This design was run with a modified .lib file in place of the original IHP SG13G2 PDK's. Gate delays, capacitances and power were changed (see the excerpt below), so these are not the results of the original IHP SG13G2. The PDK's .lef, .gds and wire RC files are unchanged.

==> config.mk <==
export PLATFORM = ihp-sg13g2
export DESIGN_NAME = clock_ratio_detector
export DESIGN_NICKNAME = d
export VERILOG_FILES = /design/src/rtl/clock_ratio_pkg.sv /design/src/rtl/edge_sync.sv /design/src/rtl/clock_ratio_detector.sv
export SDC_FILE = /design/constraint.sdc
export NUM_CORES = 1
export LEC_CHECK = 0
export BUFFER_PORTS_ARGS = -buffer_cell sg13g2_buf_4
export CAP_MARGIN = 20
export CORE_MARGIN = 30
export CORE_UTILIZATION = 55
export CTS_CLUSTER_DIAMETER = 100
export DETAILED_ROUTE_END_ITERATION = 8
export LIB_FILES = /design/modified/sg13g2_stdcell_typ_1p20V_25C.lib
export PLACE_DENSITY = 0.77
export SYNTH_ARGS = -nofsm -noshare
export SYNTH_HDL_FRONTEND = slang
export SYNTH_SLANG_ARGS = --single-unit
==> constraint.sdc <==
create_clock -name clk_in -period 1.6 [get_ports clk_in]
set_input_delay 0.4 -clock clk_in [delete_from_list [all_inputs] [get_ports clk_in]]
set_output_delay 0.4 -clock clk_in [all_outputs]
set_load 0.01 [all_outputs]
==> src/rtl/clock_ratio_pkg.sv <==
// Shared types and constants for clock_ratio_detector.
package clock_ratio_pkg;

  typedef enum logic [1:0] {
    ST_IDLE,
    ST_ACQUIRE,
    ST_LOCKED
  } state_e;

  // Default TIMEOUT is this many expected input periods.
  localparam int unsigned TIMEOUT_MULT = 4;

  // Bits needed to hold any value in 0..max_val.
  function automatic int unsigned cnt_width(input int unsigned max_val);
    return $clog2(max_val + 1);
  endfunction

endpackage

==> src/rtl/edge_sync.sv <==
// Input conditioning for clock_ratio_detector: registers sig_i (through a
// 2-flop synchronizer when CLOCK_RATIO_DETECTOR_SYNC_EN is defined, a single
// register otherwise), then an edge register producing rise/fall pulses.
module edge_sync (
  input  logic clk_i,
  input  logic rst_i,
  input  logic sig_i,
  output logic rise_o,
  output logic fall_o
);

  logic s_q;
  logic s_d_q;

`ifdef CLOCK_RATIO_DETECTOR_SYNC_EN
  logic meta_q;

  // Two-flop synchronizer for an asynchronous input
  always_ff @(posedge clk_i) begin
    if (rst_i) begin
      meta_q <= 1'b0;
      s_q    <= 1'b0;
    end else begin
      meta_q <= sig_i;
      s_q    <= meta_q;
    end
  end
`else
  // Single register for an input already synchronous to clk_i
  always_ff @(posedge clk_i) begin
    if (rst_i) s_q <= 1'b0;
    else       s_q <= sig_i;
  end
`endif

  // Edge register: previous conditioned level
  always_ff @(posedge clk_i) begin
    if (rst_i) s_d_q <= 1'b0;
    else       s_d_q <= s_q;
  end

  // Rise/fall pulses, high for the single cycle the new level first appears
  always_comb begin
    rise_o = s_q & ~s_d_q;
    fall_o = ~s_q & s_d_q;
  end

endmodule

==> src/rtl/clock_ratio_detector.sv <==
// Measures a slow square wave in clk_in cycles, reports half-period and
// period, and flags lock to the expected CLK_IN/CLK_OUT ratio and timeout.
// Build option: CLOCK_RATIO_DETECTOR_SYNC_EN adds a 2-flop input synchronizer.
module clock_ratio_detector
  import clock_ratio_pkg::*;
#(
  parameter int unsigned CLK_IN     = 100,
  parameter int unsigned CLK_OUT    = 10,
  parameter int unsigned TOL        = 1,
  parameter int unsigned LOCK_COUNT = 4,
  parameter int unsigned TIMEOUT    = TIMEOUT_MULT * (CLK_IN / CLK_OUT),
  localparam int unsigned CW        = cnt_width(TIMEOUT)
) (
  input  logic          clk_in,
  input  logic          rst,
  input  logic          sig_in,
  output logic [CW-1:0] half_period,
  output logic [CW:0]   period,
  output logic          valid,
  output logic          locked,
  output logic          timeout
);

  localparam int unsigned HALF = (CLK_IN / CLK_OUT) / 2;
  localparam int unsigned GW   = cnt_width(LOCK_COUNT);
  localparam int unsigned LO_I = (TOL >= HALF) ? 0 : HALF - TOL;
  // Upper bound kept below TIMEOUT so a saturated count is never good.
  localparam int unsigned HI_I = (HALF + TOL >= TIMEOUT) ? TIMEOUT - 1 : HALF + TOL;

  localparam logic [CW-1:0] TMO     = CW'(TIMEOUT);
  localparam logic [CW-1:0] GOOD_LO = CW'(LO_I);
  localparam logic [CW-1:0] GOOD_HI = CW'(HI_I);
  localparam logic [GW-1:0] LOCK_N  = GW'(LOCK_COUNT);

  logic          rise, fall, sig_edge;
  state_e        state_q;
  logic [CW-1:0] hcnt_q, hcnt_d;
  logic [GW-1:0] good_cnt_q, good_cnt_inc;
  logic [CW-1:0] high_len_q;
  logic          high_vld_q;
  logic          good;
  logic [CW:0]   period_sum;
  logic [CW-1:0] half_period_q;
  logic [CW:0]   period_q;
  logic          valid_q, locked_q, timeout_q;

  edge_sync u_edge_sync (
    .clk_i  (clk_in),
    .rst_i  (rst),
    .sig_i  (sig_in),
    .rise_o (rise),
    .fall_o (fall)
  );

  // Level counter next value, capture quality and period sum
  always_comb begin
    sig_edge = rise | fall;
    hcnt_d   = hcnt_q;
    if (sig_edge)           hcnt_d = CW'(1);
    else if (hcnt_q != TMO) hcnt_d = hcnt_q + 1'b1;
    good         = (hcnt_q >= GOOD_LO) && (hcnt_q <= GOOD_HI);
    good_cnt_inc = (good_cnt_q == LOCK_N) ? good_cnt_q : good_cnt_q + 1'b1;
    // On a rising edge the running count is the low half just completed.
    period_sum   = {1'b0, hcnt_q} + {1'b0, high_len_q};
  end

  // Measurement FSM with registered outputs; an edge takes priority over timeout
  always_ff @(posedge clk_in) begin
    if (rst) begin
      state_q       <= ST_IDLE;
      hcnt_q        <= '0;
      good_cnt_q    <= '0;
      high_len_q    <= '0;
      high_vld_q    <= 1'b0;
      half_period_q <= '0;
      period_q      <= '0;
      valid_q       <= 1'b0;
      locked_q      <= 1'b0;
      timeout_q     <= 1'b0;
    end else begin
      hcnt_q  <= hcnt_d;
      valid_q <= 1'b0;
      case (state_q)
        ST_IDLE: begin
          if (sig_edge) begin
            state_q    <= ST_ACQUIRE;
            timeout_q  <= 1'b0;
            good_cnt_q <= '0;
            high_vld_q <= 1'b0;
          end else if (hcnt_q == TMO) begin
            timeout_q <= 1'b1;
          end
        end
        default: begin
          if (sig_edge) begin
            half_period_q <= hcnt_q;
            if (fall) begin
              high_len_q <= hcnt_q;
              high_vld_q <= 1'b1;
            end
            if (rise && high_vld_q) begin
              period_q <= period_sum;
              valid_q  <= 1'b1;
            end
            if (good) begin
              good_cnt_q <= good_cnt_inc;
              if (good_cnt_inc == LOCK_N) begin
                state_q  <= ST_LOCKED;
                locked_q <= 1'b1;
              end
            end else begin
              good_cnt_q <= '0;
              state_q    <= ST_ACQUIRE;
              locked_q   <= 1'b0;
            end
          end else if (hcnt_q == TMO) begin
            state_q    <= ST_IDLE;
            timeout_q  <= 1'b1;
            locked_q   <= 1'b0;
            good_cnt_q <= '0;
            high_vld_q <= 1'b0;
          end
        end
      endcase
    end
  end

  assign half_period = half_period_q;
  assign period      = period_q;
  assign valid       = valid_q;
  assign locked      = locked_q;
  assign timeout     = timeout_q;

endmodule
==> ihp-sg13g2_excerpts/config.mk <==
# Some lines of ihp-sg13g2/config.mk
# A value set with ?= is a default, which the design's own settings replace.
export DONT_USE_CELLS += \
sg13g2_lgcp_1 \
sg13g2_sighold \
sg13g2_slgcp_1 \
sg13g2_dfrbp_2
export MIN_ROUTING_LAYER    ?= Metal2
export MAX_ROUTING_LAYER    ?= Metal5
==> ihp-sg13g2_excerpts/tech.lef <==
# Some lines of ihp-sg13g2/lef/sg13g2_tech.lef
LAYER Metal1
  TYPE ROUTING ;
  DIRECTION HORIZONTAL ;
  PITCH 0.42 ;
  WIDTH 0.16 ;
END Metal1
LAYER Metal2
  TYPE ROUTING ;
  DIRECTION VERTICAL ;
  PITCH 0.48 ;
  WIDTH 0.20 ;
END Metal2
LAYER Metal3
  TYPE ROUTING ;
  DIRECTION HORIZONTAL ;
  PITCH 0.42 ;
  WIDTH 0.20 ;
END Metal3
LAYER Metal4
  TYPE ROUTING ;
  DIRECTION VERTICAL ;
  PITCH 0.48 ;
  WIDTH 0.20 ;
END Metal4
LAYER Metal5
  TYPE ROUTING ;
  DIRECTION HORIZONTAL ;
  PITCH 0.42 ;
  WIDTH 0.20 ;
END Metal5
# Some lines of ihp-sg13g2/lef/sg13g2_stdcell.lef
SITE CoreSite
  CLASS CORE ;
  SIZE 0.48 BY 3.78 ;
END CoreSite
==> ihp-sg13g2_excerpts/setRC.tcl <==
# Some lines of ihp-sg13g2/setRC.tcl
# Resistance in kohm and capacitance in pF, per um of wire. Final timing uses extracted values instead.
set_layer_rc -layer Metal2 -resistance 2.53519E-03 -capacitance 1.69121E-04
set_layer_rc -layer Metal3 -resistance 1.54329E-03 -capacitance 1.82832E-04
set_layer_rc -layer Metal4 -resistance 6.31424E-04 -capacitance 1.66454E-04
set_layer_rc -layer Metal5 -resistance 6.84051E-04 -capacitance 8.57431E-05
set_wire_rc -signal -resistance 2.07259E-03 -capacitance 1.73072E-04
set_wire_rc -clock -resistance 2.48603E-03 -capacitance 1.44812E-04
==> ihp-sg13g2_excerpts/modified/cells.lib <==
/* Modified .lib (not the original IHP SG13G2 values) */
/* Excerpt of the modified library that the flow read. It holds, for a selection of cell families,
   the type with the most instances after synthesis of the first run. Some cells of the worst setup
   path after layout of the first run are included. Delay tables are given for some arcs of that
   path, cut to the rows and columns near its slews and loads. Of an arc's conditions, only those
   that set its delay on the path are kept. Further tables are examples, with their first few index
   points only. Everything else is left out. */
/* /design/modified/sg13g2_stdcell_typ_1p20V_25C.lib (modified) */
library (sg13g2_stdcell_typ_1p20V_25C) {
  delay_model : table_lookup;
  capacitive_load_unit (1,pf);
  leakage_power_unit : "1pW";
  time_unit : "1ns";
  voltage_unit : "1V";
  nom_voltage : 1.2;
  power_lut_template (POWER_7x7ds1) {
    variable_1 : input_transition_time;
    variable_2 : total_output_net_capacitance;
  }
  lu_table_template (TIMING_DELAY_7x7ds1) {
    variable_1 : input_net_transition;
    variable_2 : total_output_net_capacitance;
  }
  power_lut_template (passive_POWER_7x1ds1) {
    variable_1 : input_transition_time;
  }
  cell (sg13g2_a21oi_1) {
    area : 9.072;
    cell_leakage_power : 57.2385;
    pin (Y) {
      direction : "output";
      function : "!((A1*A2)+B1)";
      internal_power () {
        related_pin : "B1";
        rise_power (POWER_7x7ds1) {
          index_1 ("0.0186, 0.0966");
          index_2 ("0.001, 0.0234, 0.039");
          values ( \
            "0.00273393, 0.0032794, 0.00322908", \
            "0.00266146, 0.00297601, 0.00303457" \
          );
        }
      }
    }
    pin (A1) {
      direction : "input";
      capacitance : 0.00301392;
    }
    pin (A2) {
      direction : "input";
      capacitance : 0.00304949;
    }
    pin (B1) {
      direction : "input";
      capacitance : 0.00287829;
    }
  }
  cell (sg13g2_a22oi_1) {
    area : 10.8486;
    pin (Y) {
      direction : "output";
      function : "!((A1*A2)+(B1*B2))";
      timing () {
        related_pin : "A2";
        timing_sense : negative_unate;
        timing_type : combinational;
        when : "(A1 * B1)";
        cell_fall (TIMING_DELAY_7x7ds1) {
          index_1 ("0.0186, 0.0966, 0.174, 0.3294");
          index_2 ("0.001, 0.0234");
          values ( \
            "0.0372544, 0.110381", \
            "0.0604997, 0.139127", \
            "0.0763141, 0.164275", \
            "0.0989119, 0.205863" \
          );
        }
      }
    }
    pin (A1) {
      direction : "input";
      capacitance : 0.00310361;
    }
    pin (A2) {
      direction : "input";
      capacitance : 0.00309569;
    }
    pin (B1) {
      direction : "input";
      capacitance : 0.00303787;
    }
    pin (B2) {
      direction : "input";
      capacitance : 0.00301539;
    }
  }
  cell (sg13g2_and4_1) {
    area : 14.5152;
    cell_leakage_power : 104.817;
    pin (X) {
      direction : "output";
      function : "(A*B*C*D)";
      timing () {
        related_pin : "A";
        timing_sense : positive_unate;
        timing_type : combinational;
        cell_rise (TIMING_DELAY_7x7ds1) {
          index_1 ("0.0186, 0.0966, 0.174");
          index_2 ("0.001, 0.0234");
          values ( \
            "0.141091, 0.243846", \
            "0.178386, 0.281992", \
            "0.208847, 0.31359" \
          );
        }
      }
    }
    pin (A) {
      direction : "input";
      capacitance : 0.00187212;
    }
    pin (B) {
      direction : "input";
      capacitance : 0.00197167;
    }
    pin (C) {
      direction : "input";
      capacitance : 0.00196804;
    }
    pin (D) {
      direction : "input";
      capacitance : 0.00197433;
    }
  }
  cell (sg13g2_buf_1) {
    area : 7.2576;
    cell_leakage_power : 60.6744;
    pin (X) {
      direction : "output";
      function : "A";
      timing () {
        related_pin : "A";
        timing_sense : positive_unate;
        timing_type : combinational;
        cell_rise (TIMING_DELAY_7x7ds1) {
          index_1 ("0.174, 0.3294");
          index_2 ("0.0234, 0.039");
          values ( \
            "0.140039, 0.175761", \
            "0.166217, 0.201873" \
          );
        }
      }
    }
    pin (A) {
      direction : "input";
      capacitance : 0.00235393;
    }
  }
  cell (sg13g2_dfrbpq_1) {
    area : 48.9888;
    cell_leakage_power : 239.943;
    pin (Q) {
      direction : "output";
      function : "IQ";
      timing () {
        related_pin : "CLK";
        timing_sense : non_unate;
        timing_type : rising_edge;
        cell_rise (TIMING_DELAY_7x7ds1) {
          index_1 ("0.0186, 0.0966");
          index_2 ("0.039, 0.0648, 0.108");
          values ( \
            "0.278116, 0.353579, 0.479098", \
            "0.318291, 0.393378, 0.51898" \
          );
        }
      }
    }
    pin (CLK) {
      direction : "input";
      capacitance : 0.0025758;
      internal_power () {
        rise_power (passive_POWER_7x1ds1) {
          index_1 ("0.0186, 0.0966, 0.174");
          values ( \
            "0.0134771, 0.0130058, 0.013038" \
          );
        }
      }
    }
    pin (D) {
      direction : "input";
      capacitance : 0.00132025;
    }
    pin (RESET_B) {
      direction : "input";
      capacitance : 0.00473059;
    }
    ff (IQ,IQN) {
      clear : "RESET_B'";
      clocked_on : "CLK";
      next_state : "D";
    }
  }
  cell (sg13g2_inv_1) {
    area : 5.4432;
    cell_leakage_power : 42.8422;
    pin (Y) {
      direction : "output";
      function : "!(A)";
      timing () {
        related_pin : "A";
        timing_sense : negative_unate;
        timing_type : combinational;
        cell_rise (TIMING_DELAY_7x7ds1) {
          index_1 ("0.0186, 0.0966");
          index_2 ("0.001, 0.0234, 0.039");
          values ( \
            "0.0213873, 0.0882928, 0.133262", \
            "0.0414267, 0.132474, 0.179236" \
          );
        }
      }
    }
    pin (A) {
      direction : "input";
      capacitance : 0.00215059;
    }
  }
  cell (sg13g2_mux2_1) {
    area : 18.144;
    cell_leakage_power : 113.316;
    pin (X) {
      direction : "output";
      function : "(!S*A0)+(S*A1)";
      timing () {
        related_pin : "A0";
        timing_sense : positive_unate;
        timing_type : combinational;
        cell_rise (TIMING_DELAY_7x7ds1) {
          index_1 ("0.0186, 0.0966, 0.174");
          index_2 ("0.001, 0.0234, 0.039");
          values ( \
            "0.0699862, 0.132546, 0.171869", \
            "0.101446, 0.1643, 0.203709", \
            "0.122854, 0.1865, 0.226035" \
          );
        }
      }
    }
    pin (A0) {
      direction : "input";
      capacitance : 0.00216883;
    }
    pin (A1) {
      direction : "input";
      capacitance : 0.00225;
    }
    pin (S) {
      direction : "input";
      capacitance : 0.00393924;
    }
  }
  cell (sg13g2_nand2_1) {
    area : 7.2576;
    cell_leakage_power : 43.8726;
    pin (Y) {
      direction : "output";
      function : "!(A*B)";
      timing () {
        related_pin : "A";
        timing_sense : negative_unate;
        timing_type : combinational;
        cell_fall (TIMING_DELAY_7x7ds1) {
          index_1 ("0.0186, 0.0966, 0.174");
          index_2 ("0.001, 0.0234");
          values ( \
            "0.041606, 0.171316", \
            "0.0730451, 0.228527", \
            "0.0907663, 0.277653" \
          );
        }
      }
      internal_power () {
        related_pin : "B";
        rise_power (POWER_7x7ds1) {
          index_1 ("0.0186, 0.0966, 0.174");
          index_2 ("0.001, 0.0234, 0.039");
          values ( \
            "0.00303068, 0.0032599, 0.00322156", \
            "0.00279366, 0.0030484, 0.00305648", \
            "0.00297441, 0.00295259, 0.00301025" \
          );
        }
      }
    }
    pin (A) {
      direction : "input";
      capacitance : 0.00285707;
    }
    pin (B) {
      direction : "input";
      capacitance : 0.00294834;
    }
  }
  cell (sg13g2_nor2_1) {
    area : 7.2576;
    cell_leakage_power : 43.1202;
    pin (Y) {
      direction : "output";
      function : "!(A+B)";
    }
    pin (A) {
      direction : "input";
      capacitance : 0.00240214;
    }
    pin (B) {
      direction : "input";
      capacitance : 0.00230606;
    }
  }
  cell (sg13g2_nor2b_2) {
    area : 12.7008;
    pin (Y) {
      direction : "output";
      function : "!(A+!B_N)";
      timing () {
        related_pin : "B_N";
        timing_sense : positive_unate;
        timing_type : combinational;
        cell_fall (TIMING_DELAY_7x7ds1) {
          index_1 ("0.0966, 0.174");
          index_2 ("0.001, 0.0468, 0.078");
          values ( \
            "0.146371, 0.229635, 0.279225", \
            "0.18013, 0.265307, 0.315022" \
          );
        }
      }
    }
    pin (A) {
      direction : "input";
      capacitance : 0.0044806;
    }
    pin (B_N) {
      direction : "input";
      capacitance : 0.00211757;
    }
  }
  cell (sg13g2_nor4_1) {
    area : 10.8864;
    pin (Y) {
      direction : "output";
      function : "!(A+B+C+D)";
      timing () {
        related_pin : "C";
        timing_sense : negative_unate;
        timing_type : combinational;
        cell_rise (TIMING_DELAY_7x7ds1) {
          index_1 ("0.0186, 0.0966");
          index_2 ("0.001, 0.0234");
          values ( \
            "0.133755, 0.499431", \
            "0.166545, 0.53483" \
          );
        }
      }
    }
    pin (A) {
      direction : "input";
      capacitance : 0.00235953;
    }
    pin (B) {
      direction : "input";
      capacitance : 0.00237237;
    }
    pin (C) {
      direction : "input";
      capacitance : 0.00234814;
    }
    pin (D) {
      direction : "input";
      capacitance : 0.00223775;
    }
  }
  cell (sg13g2_o21ai_1) {
    area : 9.072;
    cell_leakage_power : 105.111;
    pin (Y) {
      direction : "output";
      function : "!((A1+A2)*B1)";
      timing () {
        related_pin : "A2";
        timing_sense : negative_unate;
        timing_type : combinational;
        cell_rise (TIMING_DELAY_7x7ds1) {
          index_1 ("0.0966, 0.174");
          index_2 ("0.001, 0.0234");
          values ( \
            "0.124814, 0.357829", \
            "0.15413, 0.407249" \
          );
        }
      }
    }
    pin (A1) {
      direction : "input";
      capacitance : 0.00256238;
    }
    pin (A2) {
      direction : "input";
      capacitance : 0.00253886;
    }
    pin (B1) {
      direction : "input";
      capacitance : 0.00243932;
    }
  }
  cell (sg13g2_or2_1) {
    area : 9.072;
    cell_leakage_power : 71.2349;
    pin (X) {
      direction : "output";
      function : "(A+B)";
      timing () {
        related_pin : "A";
        timing_sense : positive_unate;
        timing_type : combinational;
        cell_rise (TIMING_DELAY_7x7ds1) {
          index_1 ("0.0186, 0.0966");
          index_2 ("0.001, 0.0234");
          values ( \
            "0.0648217, 0.140692", \
            "0.10756, 0.184032" \
          );
        }
      }
    }
    pin (A) {
      direction : "input";
      capacitance : 0.00261688;
    }
    pin (B) {
      direction : "input";
      capacitance : 0.00243495;
    }
  }
  cell (sg13g2_tiehi) {
    area : 7.2576;
    cell_leakage_power : 24.9684;
    pin (L_HI) {
      direction : "output";
      function : "1";
    }
  }
  cell (sg13g2_xnor2_1) {
    area : 14.5152;
    cell_leakage_power : 155.814;
    pin (Y) {
      direction : "output";
      function : "!(A^B)";
      timing () {
        related_pin : "A";
        timing_sense : non_unate;
        timing_type : combinational;
        cell_rise (TIMING_DELAY_7x7ds1) {
          index_1 ("0.0186, 0.0966");
          index_2 ("0.001, 0.0234, 0.039");
          values ( \
            "0.0620116, 0.212513, 0.315036", \
            "0.0934091, 0.249185, 0.352122" \
          );
        }
      }
    }
    pin (A) {
      direction : "input";
      capacitance : 0.00624019;
    }
    pin (B) {
      direction : "input";
      capacitance : 0.00564802;
    }
  }
}
Results with the modified .lib:
== Word level (Yosys, flattened, before mapping) ==
Cells that the tools add are included.
Widths: inputs -> output; s select.
Cells by class
  add/sub/neg operators: 3
  multiply operators: 0
  div/mod/pow operators: 0
  magnitude comparators: 2
  equality and inequality tests: 9
  shifts and indexed selects: 0
  muxes and demuxes: 27
  bitwise gates (word level): 7
  reduce and logical (&&, ||, !) cells: 14
Operator list (number)
  $mux 3: 6
  $mux 1: 15
  $reduce_and 3->1: 5
  $mux 2: 6
  $add 6x6->7: 1
  $add 6x1->6 const B: 1
  $eq 3x3->1 const B: 2
  $eq 6x6->1 const B: 1
  $ge 6x3->1 const B: 1
  $le 6x3->1 const B: 1
  $ne 3x2->1 const B: 2
  $ne 6x6->1 const B: 1
  $ne 4x2->1 const B: 1
  $not 1->1: 4
  $reduce_and 2->1: 2
  $reduce_bool 2->1: 2
  $add 3x1->3 const B: 1
  $reduce_or 3->1: 1
  $and 1x1->1: 2
  $logic_and 1x1->1: 2
  $logic_not 2->1: 1
  $ne 2x1->1 const B: 1
  $ne 2x2->1 const B: 1
  $reduce_or 2->1: 1
  $or 1x1->1: 1
Word-level totals
  bits in registers: 36
  bits in latches: 0
  bits in writable memories: 0
  bits in read-only memories: 0
  output and inout bits: 16
  logic and storage cells: 75
  memories kept: 0

== Longest topological paths before layout ==
Gate-level depths: netlist of the first run.
  depth after elaboration: 7
  mapped depth: 8
  mapped depth without buffers: 6

== Modules after synthesis ==
From an unflattened synthesis of the first run, not the netlist that was laid out.
Unflattened totals
  cell total of the unflattened synthesis: 223
  area total of the unflattened synthesis: 3554.3 um^2
Modules (own cells, without submodules)
  clock_ratio_detector: times used 1, cells an instance 216, area an instance 3398.3 um^2
  edge_sync: times used 1, cells an instance 7, area an instance 156.0 um^2

== Least setup slack after synthesis of the first run ==
No wires, ideal clock.
  path kind: register to register
  start point: register hcnt_q[0]
  end point: register good_cnt_q[1]
  library setup time: 0.128 ns
  arrival: 1.108 ns
  data required time: 1.472 ns
  slack: 0.364 ns
  cell stages (with the launch flop): 9
  cell sequence: dfrbpq_1 > buf_16 > and2_1 > buf_4 > nor4_2 > nand2_2 > nor2_1 > o21ai_1 > a21oi_1
Between the ends
  cells in the longest elaborated chain, start to end: 5
RTL lines
  start, declared: line clock_ratio_detector.sv:37  | logic [CW-1:0] hcnt_q, hcnt_d;
  start signal, assigned: line clock_ratio_detector.sv:81  | hcnt_q <= hcnt_d;
  $ge 6x3->1 or $le 6x3->1 (tied branches): line clock_ratio_detector.sv:61  | good = (hcnt_q >= GOOD_LO) && (hcnt_q <= GOOD_HI);
  $logic_and 1x1->1: line clock_ratio_detector.sv:61
  $mux 3: line clock_ratio_detector.sv:105  | if (good) begin
  $mux 3: line clock_ratio_detector.sv:95  | if (sig_edge) begin
  $mux 3: line clock_ratio_detector.sv:83  | case (state_q)
  end signal, assigned: line clock_ratio_detector.sv:106  | good_cnt_q <= good_cnt_inc;
  end, declared: line clock_ratio_detector.sv:38  | logic [GW-1:0] good_cnt_q, good_cnt_inc;
Parallel ways exist; a longest one is shown, timed or not.
A chain may end at the register's enable or synchronous reset.

== Final worst setup path of the first run ==
  start point: register hcnt_q[2]
  end point: register period_q[6], in the netlist period[6]
Between the ends
  cells in the longest elaborated chain, start to end: 1
RTL lines
  $add 6x6->7: line clock_ratio_detector.sv:64  | period_sum = {1'b0, hcnt_q} + {1'b0, high_len_q};
  end signal, assigned: line clock_ratio_detector.sv:102  | period_q <= period_sum;
  end, declared: line clock_ratio_detector.sv:44  | logic [CW:0] period_q;
No other way between the ends.

== Cells and area after synthesis of the first run, for the excerpt's cell types ==
Cells by type
  nand2_1: number 43, area of all instances 312.1 um^2
  dfrbpq_1: number 36, area of all instances 1763.6 um^2
  a21oi_1: number 30, area of all instances 272.2 um^2
  nor2_1: number 18, area of all instances 130.6 um^2
  o21ai_1: number 12, area of all instances 108.9 um^2
  inv_1: number 12, area of all instances 65.3 um^2
  xnor2_1: number 9, area of all instances 130.6 um^2
  or2_1: number 5, area of all instances 45.4 um^2
  buf_1: number 5, area of all instances 36.3 um^2
  and4_1: number 3, area of all instances 43.5 um^2
  mux2_1: number 1, area of all instances 18.1 um^2
  nor2b_2: number 1, area of all instances 12.7 um^2
  nor4_1: number 1, area of all instances 10.9 um^2
  a22oi_1: number 1, area of all instances 10.8 um^2
  tiehi: number 1, area of all instances 7.3 um^2
  types not in the excerpt (20): number 50, area of all instances 655.0 um^2
  all cells: number 228, area of all instances 3623.3 um^2

== Cell delays on the worst setup path of the routed design of the first run ==
With extracted wires. A load is pins plus wire; the timer also models wire resistance, so a delay can differ from the table's value at that load.
Start of the path
  path kind: register to register
  clock arrival at the launching flip-flop: 0.1786 ns
Arc by arc
  dfrbpq_1: timing arc CLK->Q, edge in and out rise->rise, input wire delay 0.0000 ns, slew at the input 0.0318 ns, fanout 8, output load 0.0534 pF, arc delay 0.3266 ns, output arrival 0.5052 ns
  buf_1: timing arc A->X, edge in and out rise->rise, input wire delay 0.0007 ns, slew at the input 0.2318 ns, fanout 4, output load 0.0268 pF, arc delay 0.1572 ns, output arrival 0.6631 ns
  nand2_1: timing arc A->Y, edge in and out rise->fall, input wire delay 0.0005 ns, slew at the input 0.0954 ns, fanout 3, output load 0.0090 pF, arc delay 0.1279 ns, output arrival 0.7914 ns
  nor2b_2: timing arc B_N->Y, edge in and out fall->fall, input wire delay 0.0001 ns, slew at the input 0.0997 ns, fanout 5, output load 0.0258 pF, arc delay 0.1926 ns, output arrival 0.9840 ns
  o21ai_1: timing arc A2->Y, edge in and out fall->rise, input wire delay 0.0001 ns, slew at the input 0.1021 ns, fanout 1, output load 0.0045 pF, arc delay 0.1638 ns, output arrival 1.1480 ns
  a22oi_1: timing arc A2->Y, edge in and out rise->fall, input wire delay 0.0000 ns, slew at the input 0.1280 ns, fanout 1, output load 0.0032 pF, arc delay 0.0748 ns, output arrival 1.2228 ns
  nor4_1: timing arc C->Y, edge in and out fall->rise, input wire delay 0.0000 ns, slew at the input 0.0435 ns, fanout 1, output load 0.0025 pF, arc delay 0.1684 ns, output arrival 1.3912 ns
At the end point
  arrival: 1.3912 ns
  data required time: 1.6163 ns
  slack: 0.2251 ns

Results with the modified .lib:
==> summary.md, run 1 <==
| Metric | Value |
|---|---|
| Result of the run | `finished clean` |
| PnR worst setup slack | `0.225 ns` |
| Startpoint-to-endpoint class of the critical path | `flip-flop to flip-flop` |
| Total of buffers placed on input and output ports | `18` |
| Antenna violations before repair | `0` |
| Final Hold Fails | `0` |
| Share of final-layout standard cells stronger than drive strength 1 | `0.130` |
| Final clock period utilization by the worst path | `0.859` |
| Initial core utilization | `0.566` |
| Top cell type's share of synthesized area | `0.487` |
| Internal Power | `1790 µW` |
| Critical path cell sequence | `buf_1 -> nand2_1 -> nor2b_2 -> o21ai_1 -> a22oi_1 -> nor4_1` |
| Total Wirelength | `6130 µm` |
| Layout-stage area growth over the synthesis result | `17.1%` |
| CTS Hold Buffers Added | `0` |
| Highest Clock Rate | `727 MHz` |
| Average footprint of a synthesized cell | `15.9 µm²` |
| Cell taking the most area after synthesis | `sg13g2_dfrbpq_1` |
| Routability-driven placement congestion ratio | `0.470` |
| Number of max-slew violations in the final report | `0` |
| Design Area, Final | `4240 µm²` |
| Total of flip-flops plus latches after synthesis | `36` |
| Category of cells accounting for the largest share of critical-path delay | `simple AND/OR/NAND/NOR gates` |
| Worst-case headroom to the max-slew limit | `0.869` |
| Area of the die | `19900 µm²` |
| Vertical die dimension | `141 µm` |
| DR iter-0 viols | `81` |
| Setup bufs post-CTS | `0` |
| Number of diodes added for antenna fixing | `0` |
| Hold WS | `0.295 ns` |
| DR DRC count | `0` |
| Worst path required time | `1.62 ns` |
| Number of synthesis warnings | `1` |
| Core ar. | `6400 µm²` |
| Sinks on the clock net | `36` |
| Number of global-route vias before repair | `1640` |
| Comb power frac | `0.039` |
| Largest stage delay on the critical path | `0.33 ns` |
| Num CTS Buffers | `9` |
| Number of max-fanout violations in the final report | `0` |
| Placed wire-length estimate | `4820 µm` |
| Cells after Synth | `228` |
| Setup TNS Final | `0 ns` |
| RSZ-0062 raised after global routing | `no` |
| Slowest stage cell, crit path | `sg13g2_dfrbpq_1` |
| Flip-flop and latch area | `1760 µm²` |
| Clk network pwr share | `0.221` |
| Largest net degree at the start of global routing | `9` |
| WP data arrival | `1.39 ns` |
| Number of max-capacitance violations reported | `0` |
| First-pass GRT wire length | `9760 µm` |
| Worst IR Drop VDD | `3.08 mV` |
| Fraction of power spent switching nets | `0.127` |
| Top cells by instance count after synthesis | `sg13g2_nand2_1 (43), sg13g2_dfrbpq_1 (36), sg13g2_a21oi_1 (30), sg13g2_nor2_1 (18)` |
| Setup Skew | `0.00303 ns` |
| Cell Area, Placed | `4080 µm²` |
| Antenna-violating nets left | `0` |
| Number of distinct library cell variants in the gate-level netlist after synthesis | `35` |
| Total congestion overflow | `0` |
| Multi-input gate area in the final layout | `1580 µm²` |
| Nets | `300` |
| Transition time at the pin with the least slew margin | `0.329 ns` |
| Post-CTS clock slew at the launch and capture registers of the worst setup and hold paths | `0.03 ns` |
| Critical path endpoint category | `flip-flop` |
| Layout filler cell count | `340` |
| Count of cells resized by post-cts repair | `0` |
| Worst hold-check path type | `flip-flop to flip-flop` |
| Syn Std Cell Area | `3620 µm²` |
| Drt pass-1 iters | `4` |
| Clock tree from TritonCTS | `done` |
| Peak fanout along the critical path | `8` |
| Net switching power figure | `259 µW` |
| Aggregate global-route resource usage | `0.0442` |
| Critical path startpoint category | `flip-flop` |
| Seq pwr share | `0.740` |
| Leakage power summed over all cells | `0.0698 µW` |
| Power density over the cells | `482 nW/µm²` |
| Final Critical Period | `1.37 ns` |
| Vias | `1636` |
| Top-count cell post-synth | `sg13g2_nand2_1` |
| Number of buffers between clock root and the deepest sink | `2` |
| Site Rows | `21` |
| Worst slack at placement | `0.234 ns` |
| Fraction of the yosys area taken by sequential cells | `0.487` |
| Horizontal extent of the die | `141 µm` |
| Post-synth top flop | `sg13g2_dfrbpq_1` |
| Number of well-tap cells placed | `0` |
| Routed WL per cell | `20.5 µm` |
| Worst skew pair latency | `0.18 ns` |
| I/O pin count | `19` |
| Count of H-tree levels built during CTS | `3` |
| Clock Tree Root | `sg13g2_buf_4` |
| Setup violators final | `0` |
| Cells taking the most area after synthesis | `sg13g2_dfrbpq_1 (49%), sg13g2_nand2_1 (8.6%), sg13g2_a21oi_1 (7.5%)` |
| Number of vias per cell | `5.47` |
| Count of buffering cells on the critical path with inverters included | `1` |
## worst paths after layout
kind | slack [ns] | startpoint | end | cells past startpoint
max reg2reg | 0.23 | hcnt_q[2] | period[6] | 6
max | 0.23 | hcnt_q[2] | period[6] | 6
min reg2reg | 0.29 | locked | locked | 2
min | 0.29 | locked | locked | 2
## stage by stage
step            util  std cells  power, µW
3_3_place_gp   0.637        286       1600
2_1_floorplan      -        263       1590
3_5_place_dp   0.637        286       1600
4_1_cts        0.663        299       2060
5_1_grt        0.663        299       2100
6_report       0.663        299       2050
## logic make-up after synthesis
| kind of cell | after synthesis | synth area share |
|---|---|---|
| xor gates and xnor gates | 16 | 0.0641 |
| other | 1 | 0.00200 |
| DFF | 36 | 0.487 |
| and+or+nand+nor | 104 | 0.251 |
| AOI/OAI and AO/OA | 45 | 0.116 |
| muxes | 1 | 0.00501 |
| buffers and inverters | 25 | 0.0746 |
## placed cells by master, fill, tap and decap left out, drive strengths merged, types with 7 or more instances in the layout
cell type and n:
buf 48, nand2 44, dfrbpq 36, tiehi 36, a21oi 31, nor2 19
inv 13, o21ai 12, xnor2 9, nor3 7, xor2 7
## sequential cells by signal, indices dropped and copies added (netlist names)
register and flops:
u_edge_sync.s_d_q 1, period 7, high_len_q 6, good_cnt_q 3, u_edge_sync.s_q 1, hcnt_q 6, high_vld_q 1, timeout 1
locked 1, state_q 2, half_period 6, valid 1
## per-layer routing
| metal | wire, µm | track usage | vias up |
|---|---|---|---|
| Metal1 | - | - | 892 |
| Metal5 | 0 | 0 | - |
| Metal4 | 88 | 0 | 0 |
| Metal3 | 2710 | 0.0712 | 15 |
| Metal2 | 3330 | 0.110 | 729 |
## layout make-up
| class | instances | area share |
|---|---|---|
| flip-flops and latches | 36 | 0.416 |
| multi-input cells | 166 | 0.373 |
| repair buffers | 35 | 0.0907 |
| tie cells | 36 | 0.0616 |
| clock buffers | 13 | 0.0393 |
| inverters | 13 | 0.0197 |
## power by group through the flow
stage,Combinational [µW],Clock [µW],Sequential (µW)
finish,79.9,451,1510
floorplan,69.9,0,1520
detailed placement,77.5,0,1530
global route,88.2,496,1510
global placement,77.3,0,1530
CTS,78.3,467,1510
## worst register-to-register path: cells and delay by family, from the launching register on
| kind | cells | stage delay (ns) |
|---|---|---|
| AND/OR/NAND/NOR | 3 | 0.49 |
| flip-flops | 1 | 0.33 |
| AO/OA/AOI/OAI | 2 | 0.23 |
| buffers and inverters | 1 | 0.16 |
(Power assumes the default switching activity.)
==> run 2, diff against run 1 <==
- clock period: 1.6 -> 1.5 ns (I/O delays scaled with it)
Results with the modified .lib:
==> run 2 against run 1 <==
Global-route usage about the same; sequential cell count unchanged; count of clock-buffer cells in the layout unchanged; highest routed layer unchanged; critical endpoint unchanged; core utilization up 0.26 points; non-clock buffer count up 2; register-to-register slack worse by 0.03 ns; design area up 0.38%; clock skew up 0.0027 ns; critical path depth unchanged.
==> summary.md, run 2 (same netlist as run 1, synthesis figures left out) <==
| Metric | Value |
|---|---|
| Share of final-layout standard cells stronger than drive strength 1 | `0.133 (was 0.130)` |
| Commonest non-fill, non-tap cell in the layout | `sg13g2_nand2_1 (unchanged)` |
| Initial core utilization | `0.566 (unchanged)` |
| Count of buffering cells on the critical path with inverters included | `0 (was 1)` |
| Slowest stage cell, crit path | `sg13g2_dfrbpq_1 (unchanged)` |
| Site Rows | `21 (unchanged)` |
| Number of well-tap cells placed | `0 (unchanged)` |
| Internal Power | `1910 µW (was 1790 µW)` |
| Sinks on the clock net | `36 (unchanged)` |
| Clk network pwr share | `0.223 (was 0.221)` |
| DR DRC count | `0 (unchanged)` |
| Horizontal extent of the die | `141 µm (unchanged)` |
| Cell count after placement | `288 (was 286)` |
| Wire length on Metal2 | `3140 µm (was 3330 µm)` |
| I/O pin count | `19 (unchanged)` |
| Worst skew pair latency | `0.18 ns (about the same)` |
| Number of max-fanout violations in the final report | `0 (unchanged)` |
| First-pass GRT wire length | `9810 µm (was 9760 µm)` |
| Peak fanout along the critical path | `7 (was 8)` |
| Critical path endpoint category | `flip-flop (unchanged)` |
| Critical path startpoint category | `flip-flop (unchanged)` |
| Vertical die dimension | `141 µm (unchanged)` |
| Power after layout | `2190 µW (was 2050 µW)` |
| Metal3 WL | `2630 µm (was 2710 µm)` |
| Placed wire-length estimate | `4740 µm (was 4820 µm)` |
| Worst path required time | `1.52 ns (was 1.62 ns)` |
| Drt pass-1 iters | `4 (unchanged)` |
| Setup Skew | `0.00576 ns (was 0.00303 ns)` |
| Leakage power summed over all cells | `0.0704 µW (was 0.0698 µW)` |
| Worst-case headroom to the max-slew limit | `0.847 (was 0.869)` |
| Number of flip-flops in the largest register | `7 (unchanged)` |
| Core ar. | `6400 µm² (unchanged)` |
| Total of buffers placed on input and output ports | `18 (unchanged)` |
| Count of H-tree levels built during CTS | `3 (unchanged)` |
| Result of the run | `finished clean (unchanged)` |
| Seq pwr share | `0.738 (was 0.740)` |
| Routability-driven placement congestion ratio | `0.465 (was 0.470)` |
| Final clock period utilization by the worst path | `0.867 (was 0.859)` |
| Largest stage delay on the critical path | `0.26 ns (was 0.33 ns)` |
| Routed WL per cell | `19.7 µm (was 20.5 µm)` |
| Number of diodes added for antenna fixing | `0 (unchanged)` |
| Startpoint-to-endpoint class of the critical path | `flip-flop to flip-flop (unchanged)` |
| Area of the die | `19900 µm² (unchanged)` |
| Clock tree from TritonCTS | `done (unchanged)` |
| Final core area utilization | `0.665 (was 0.663)` |
| Post-CTS clock slew at the launch and capture registers of the worst setup and hold paths | `0.03 ns (about the same)` |
| Antenna violations before repair | `0 (unchanged)` |
| Comb power frac | `0.039 (about the same)` |
| Total Wirelength | `5940 µm (was 6130 µm)` |
| Number of global-route vias before repair | `1668 (was 1640)` |
| Worst IR Drop VDD | `4.96 mV (was 3.08 mV)` |
| Number of max-capacitance violations reported | `0 (unchanged)` |
| Layout-stage area growth over the synthesis result | `17.5% (was 17.1%)` |
| Final Hold Fails | `0 (unchanged)` |
| Reg-to-reg setup timing slack | `0.20 ns (was 0.23 ns)` |
| Top library cells by usage in the layout, fill and taps aside | `sg13g2_nand2_1 (43), sg13g2_dfrbpq_1 (36), sg13g2_tiehi (36) (unchanged)` |
| DR iter-0 viols | `114 (was 81)` |
| Total congestion overflow | `0 (unchanged)` |
| Setup bufs post-CTS | `0 (unchanged)` |
| CTS Hold Buffers Added | `0 (unchanged)` |
| Metal4 WL post-DR | `166 µm (was 88 µm)` |
| Net switching power figure | `280 µW (was 259 µW)` |
| Number of vias per cell | `5.45 (was 5.47)` |
| Worst hold-check path type | `flip-flop to flip-flop (unchanged)` |
| Antenna-violating nets left | `0 (unchanged)` |
| Critical path cell sequence | `nand3_1 -> a221oi_1 -> nor2b_2 -> o21ai_1 -> a22oi_1 -> nor4_1 (was buf_1 -> nand2_1 -> nor2b_2 -> o21ai_1 -> a22oi_1 -> nor4_1)` |
| Filler-free cell count of the finished design | `301 (was 299)` |
| Power density over the cells | `513 nW/µm² (was 482 nW/µm²)` |
| Number of max-slew violations in the final report | `0 (unchanged)` |
| Setup violators final | `0 (unchanged)` |
| Highest Clock Rate | `769 MHz (was 727 MHz)` |
| Number of buffers between clock root and the deepest sink | `2 (unchanged)` |
| Category of cells accounting for the largest share of critical-path delay | `simple AND/OR/NAND/NOR gates (unchanged)` |
| Num CTS Buffers | `9 (unchanged)` |
| Final Critical Period | `1.30 ns (was 1.37 ns)` |
| Vias | `1641 (was 1636)` |
| Fraction of power spent switching nets | `0.128 (was 0.127)` |
| RSZ-0062 raised after global routing | `no (unchanged)` |
| Clock Tree Root | `sg13g2_buf_4 (unchanged)` |
| Hold WS | `0.310 ns (was 0.295 ns)` |
| WP data arrival | `1.32 ns (was 1.39 ns)` |
| Largest net degree at the start of global routing | `9 (unchanged)` |
| Count of cells resized by post-cts repair | `0 (unchanged)` |
| Nets | `302 (was 300)` |
| Transition time at the pin with the least slew margin | `0.384 ns (was 0.329 ns)` |
| Setup TNS Final | `0 ns (unchanged)` |
| Aggregate global-route resource usage | `0.0439 (was 0.0442)` |
[run 2: cell types whose count changed in the layout (fill, tap and decap cells not counted)]
cell	change
sg13g2_buf_2	+1
sg13g2_buf_1	+1
[run 2: power groups by stage]
stage / sequential (µW) / combinational (µW) / clock [µW]
global placement: 1630 / 83.6 / 0
CTS: 1610 / 83.7 / 500
detailed placement: 1630 / 83.3 / 0
finish: 1610 / 85.6 / 486
global route: 1610 / 96.2 / 533
floorplan: 1630 / 74.6 / 0
[run 2: area by class of cell]
| class | count | area [µm²] |
|---|---|---|
| Clock buffer | 13 | 167 |
| Fill cell | 336 | 2140 |
| Inverter | 13 | 83.5 |
| Multi-Input combinational cell | 166 | 1580 |
| Sequential cell | 36 | 1760 |
| Tie cell | 36 | 261 |
| Timing Repair Buffer | 37 | 401 |
[run 2: worst paths after layout]
| kind | from | to | depth (start not counted) |
|---|---|---|---|
| setup / recovery | hcnt_q[0] | period[6] | 6 |
| hold / removal | locked | locked | 2 |
| setup reg to reg | hcnt_q[0] | period[6] | 6 |
| hold reg to reg | locked | locked | 2 |
[run 2: stage by stage]
stage / area, µm² / setup slack [ns]
final: 4260 / 0.200
after global routing: 4260 / 0.0445
after CTS: 4260 / 0.219
after detailed placement: 4090 / 0.234
after global placement: 4090 / 0.245
after floorplan: 3880 / 0.264
[run 2: per-layer routing]
layer	vias to the layer above	GRT usage	part of all wire
Metal5	-	0	0
Metal4	0	0	0.028
Metal3	31	0.0712	0.44
Metal2	712	0.108	0.53
Metal1	898	-	-
[run 2: worst reg2reg max path: stages, from the launching register on]
cell	delay (ns)
sg13g2_dfrbpq_1	0.26
sg13g2_nand3_1	0.17
sg13g2_a221oi_1	0.17
sg13g2_nor2b_2	0.13
sg13g2_o21ai_1	0.16
sg13g2_a22oi_1	0.08
sg13g2_nor4_1	0.17
==> run 3, diff against run 2 <==
- CORE_ASPECT_RATIO: unset -> 0.75
Results with the modified .lib:
==> run 3 against run 2 <==
Non-clock buffer count unchanged; cell count unchanged; setup slack lost 0.042 ns; highest routed layer unchanged; sequential cell count stayed put; critical path depth fell by 1; global-route usage is essentially flat; sequential share of layout area stayed put.
==> summary.md, run 3 (same netlist as run 1, synthesis figures left out) <==
| Metric | Value |
|---|---|
| Number of vias per cell | `5.52 (was 5.45)` |
| I/O pin count | `19 (unchanged)` |
| Critical path endpoint category | `flip-flop (unchanged)` |
| Total Wirelength | `6190 µm (was 5940 µm)` |
| RSZ-0062 raised after global routing | `no (unchanged)` |
| Drt pass-1 iters | `4 (unchanged)` |
| Final Critical Period | `1.34 ns (was 1.30 ns)` |
| DR DRC count | `0 (unchanged)` |
| CTS Hold Buffers Added | `0 (unchanged)` |
| Post-CTS clock slew at the launch and capture registers of the worst setup and hold paths | `0.03 ns (about the same)` |
| Number of max-slew violations in the final report | `0 (unchanged)` |
| Final core area utilization | `0.672 (was 0.665)` |
| Routed WL per cell | `20.6 µm (was 19.7 µm)` |
| Highest Clock Rate | `745 MHz (was 769 MHz)` |
| Antenna violations before repair | `0 (unchanged)` |
| First-pass GRT wire length | `9990 µm (was 9810 µm)` |
| Final clock period utilization by the worst path | `0.895 (was 0.867)` |
| Vertical die dimension | `130 µm (was 141 µm)` |
| Sinks on the clock net | `36 (unchanged)` |
| DR iter-0 viols | `57 (was 114)` |
| Nets | `302 (unchanged)` |
| Clock tree from TritonCTS | `done (unchanged)` |
| Cell Area, Placed | `4090 µm² (unchanged)` |
| Final Hold Fails | `0 (unchanged)` |
| Number of diodes added for antenna fixing | `0 (unchanged)` |
| Vias | `1663 (was 1641)` |
| Number of max-capacitance violations reported | `0 (unchanged)` |
| Num CTS Buffers | `9 (unchanged)` |
| Setup bufs post-CTS | `0 (unchanged)` |
| Site Rows | `18 (was 21)` |
| Layout-stage area growth over the synthesis result | `17.5% (unchanged)` |
| Placed wire-length estimate | `4880 µm (was 4740 µm)` |
| Multi-input gate area in the final layout | `1580 µm² (unchanged)` |
| Setup TNS Final | `0 ns (unchanged)` |
| Critical path startpoint category | `flip-flop (unchanged)` |
| Transition time at the pin with the least slew margin | `0.324 ns (was 0.384 ns)` |
| Setup violators final | `0 (unchanged)` |
| Commonest non-fill, non-tap cell in the layout | `sg13g2_nand2_1 (unchanged)` |
| Number of global-route vias before repair | `1656 (was 1668)` |
| Result of the run | `finished clean (unchanged)` |
| Worst-case headroom to the max-slew limit | `0.871 (was 0.847)` |
| Setup Skew | `0.00239 ns (was 0.00576 ns)` |
| WP data arrival | `1.37 ns (was 1.32 ns)` |
| Number of max-fanout violations in the final report | `0 (unchanged)` |
| Count of cells resized by post-cts repair | `0 (unchanged)` |
| Number of flip-flops in the largest register | `7 (unchanged)` |
| Top library cells by usage in the layout, fill and taps aside | `sg13g2_nand2_1 (43), sg13g2_dfrbpq_1 (36), sg13g2_tiehi (36) (unchanged)` |
| Aggregate global-route resource usage | `0.0444 (was 0.0439)` |
| Worst hold-check path type | `flip-flop to flip-flop (unchanged)` |
| Share of final-layout standard cells stronger than drive strength 1 | `0.133 (unchanged)` |
| Flip-flop and latch area | `1760 µm² (unchanged)` |
| Number of buffers between clock root and the deepest sink | `2 (unchanged)` |
| Number of well-tap cells placed | `0 (unchanged)` |
| Design Area, Final | `4260 µm² (unchanged)` |
| Routability-driven placement congestion ratio | `0.486 (was 0.465)` |
| Initial core utilization | `0.572 (was 0.566)` |
| Antenna-violating nets left | `0 (unchanged)` |
| Area of the die | `20000 µm² (was 19900 µm²)` |
| Startpoint-to-endpoint class of the critical path | `flip-flop to flip-flop (unchanged)` |
| Core ar. | `6340 µm² (was 6400 µm²)` |
| Horizontal extent of the die | `154 µm (was 141 µm)` |
| Leakage power summed over all cells | `0.0696 µW (was 0.0704 µW)` |
| Power density over the cells | `513 nW/µm² (about the same)` |
| Peak fanout along the critical path | `8 (was 7)` |
| Worst skew pair latency | `0.18 ns (about the same)` |
| Largest net degree at the start of global routing | `9 (unchanged)` |
| Total congestion overflow | `0 (unchanged)` |
| Worst IR Drop VDD | `5.63 mV (was 4.96 mV)` |
| Clock Tree Root | `sg13g2_buf_4 (unchanged)` |
| Worst path required time | `1.52 ns (about the same)` |
| Layout filler cell count | `319 (was 336)` |
| Count of H-tree levels built during CTS | `3 (unchanged)` |
| Total of buffers placed on input and output ports | `18 (unchanged)` |
run 3: cell counts in the layout (fill, tap and decap cells not counted):
Identical to the previous run, type by type.
run 3: worst paths after layout:
check	startpoint	to	slack, ns	depth (start not counted)
max reg2reg	hcnt_q[2]	period[6]	0.16	5
max	hcnt_q[2]	period[6]	0.16	5
min reg2reg	locked	locked	0.29	2
min	locked	locked	0.29	2
run 3: final cells by class:
cell class,count,area share
Clock buffer,13,0.0392
Inverter,13,0.0196
Multi-Input combinational cell,166,0.372
Sequential cell,36,0.414
Tie cell,36,0.0614
Timing Repair Buffer,37,0.0942
run 3: routing by layer:
metal   wire [µm]  vias up  global-route usage
Metal5          0        -                   0
Metal4         96        0                   0
Metal3       3090       24              0.0784
Metal2       3010      748               0.101
Metal1          -      891                   -
run 3: per-stage QoR:
stage          std cells  hold slack, ns  power (µW)  worst slack (ns)
2_1_floorplan        263           0.285        1700             0.264
3_3_place_gp         288           0.288        1710             0.226
3_5_place_dp         288           0.290        1710             0.171
4_1_cts              301           0.300        2200             0.154
5_1_grt              301           0.320        2250            0.0487
6_report             301           0.294        2190             0.158
run 3: worst max-delay path, cell delays in order (launching register included):
cell and delay [ns]:
sg13g2_dfrbpq_1 0.35, sg13g2_nand2_1 0.18, sg13g2_nor2b_2 0.21, sg13g2_o21ai_1 0.19
sg13g2_a22oi_1 0.09, sg13g2_nor4_1 0.17
run 3: power by group:
| part | total [µW] | switching [µW] | internal (µW) |
|---|---|---|---|
| clock network | 486 | 218 | 268 |
| logic | 84.4 | 49.3 | 35.1 |
| registers | 1610 | 11.5 | 1600 |
| total | 2190 | 279 | 1910 |
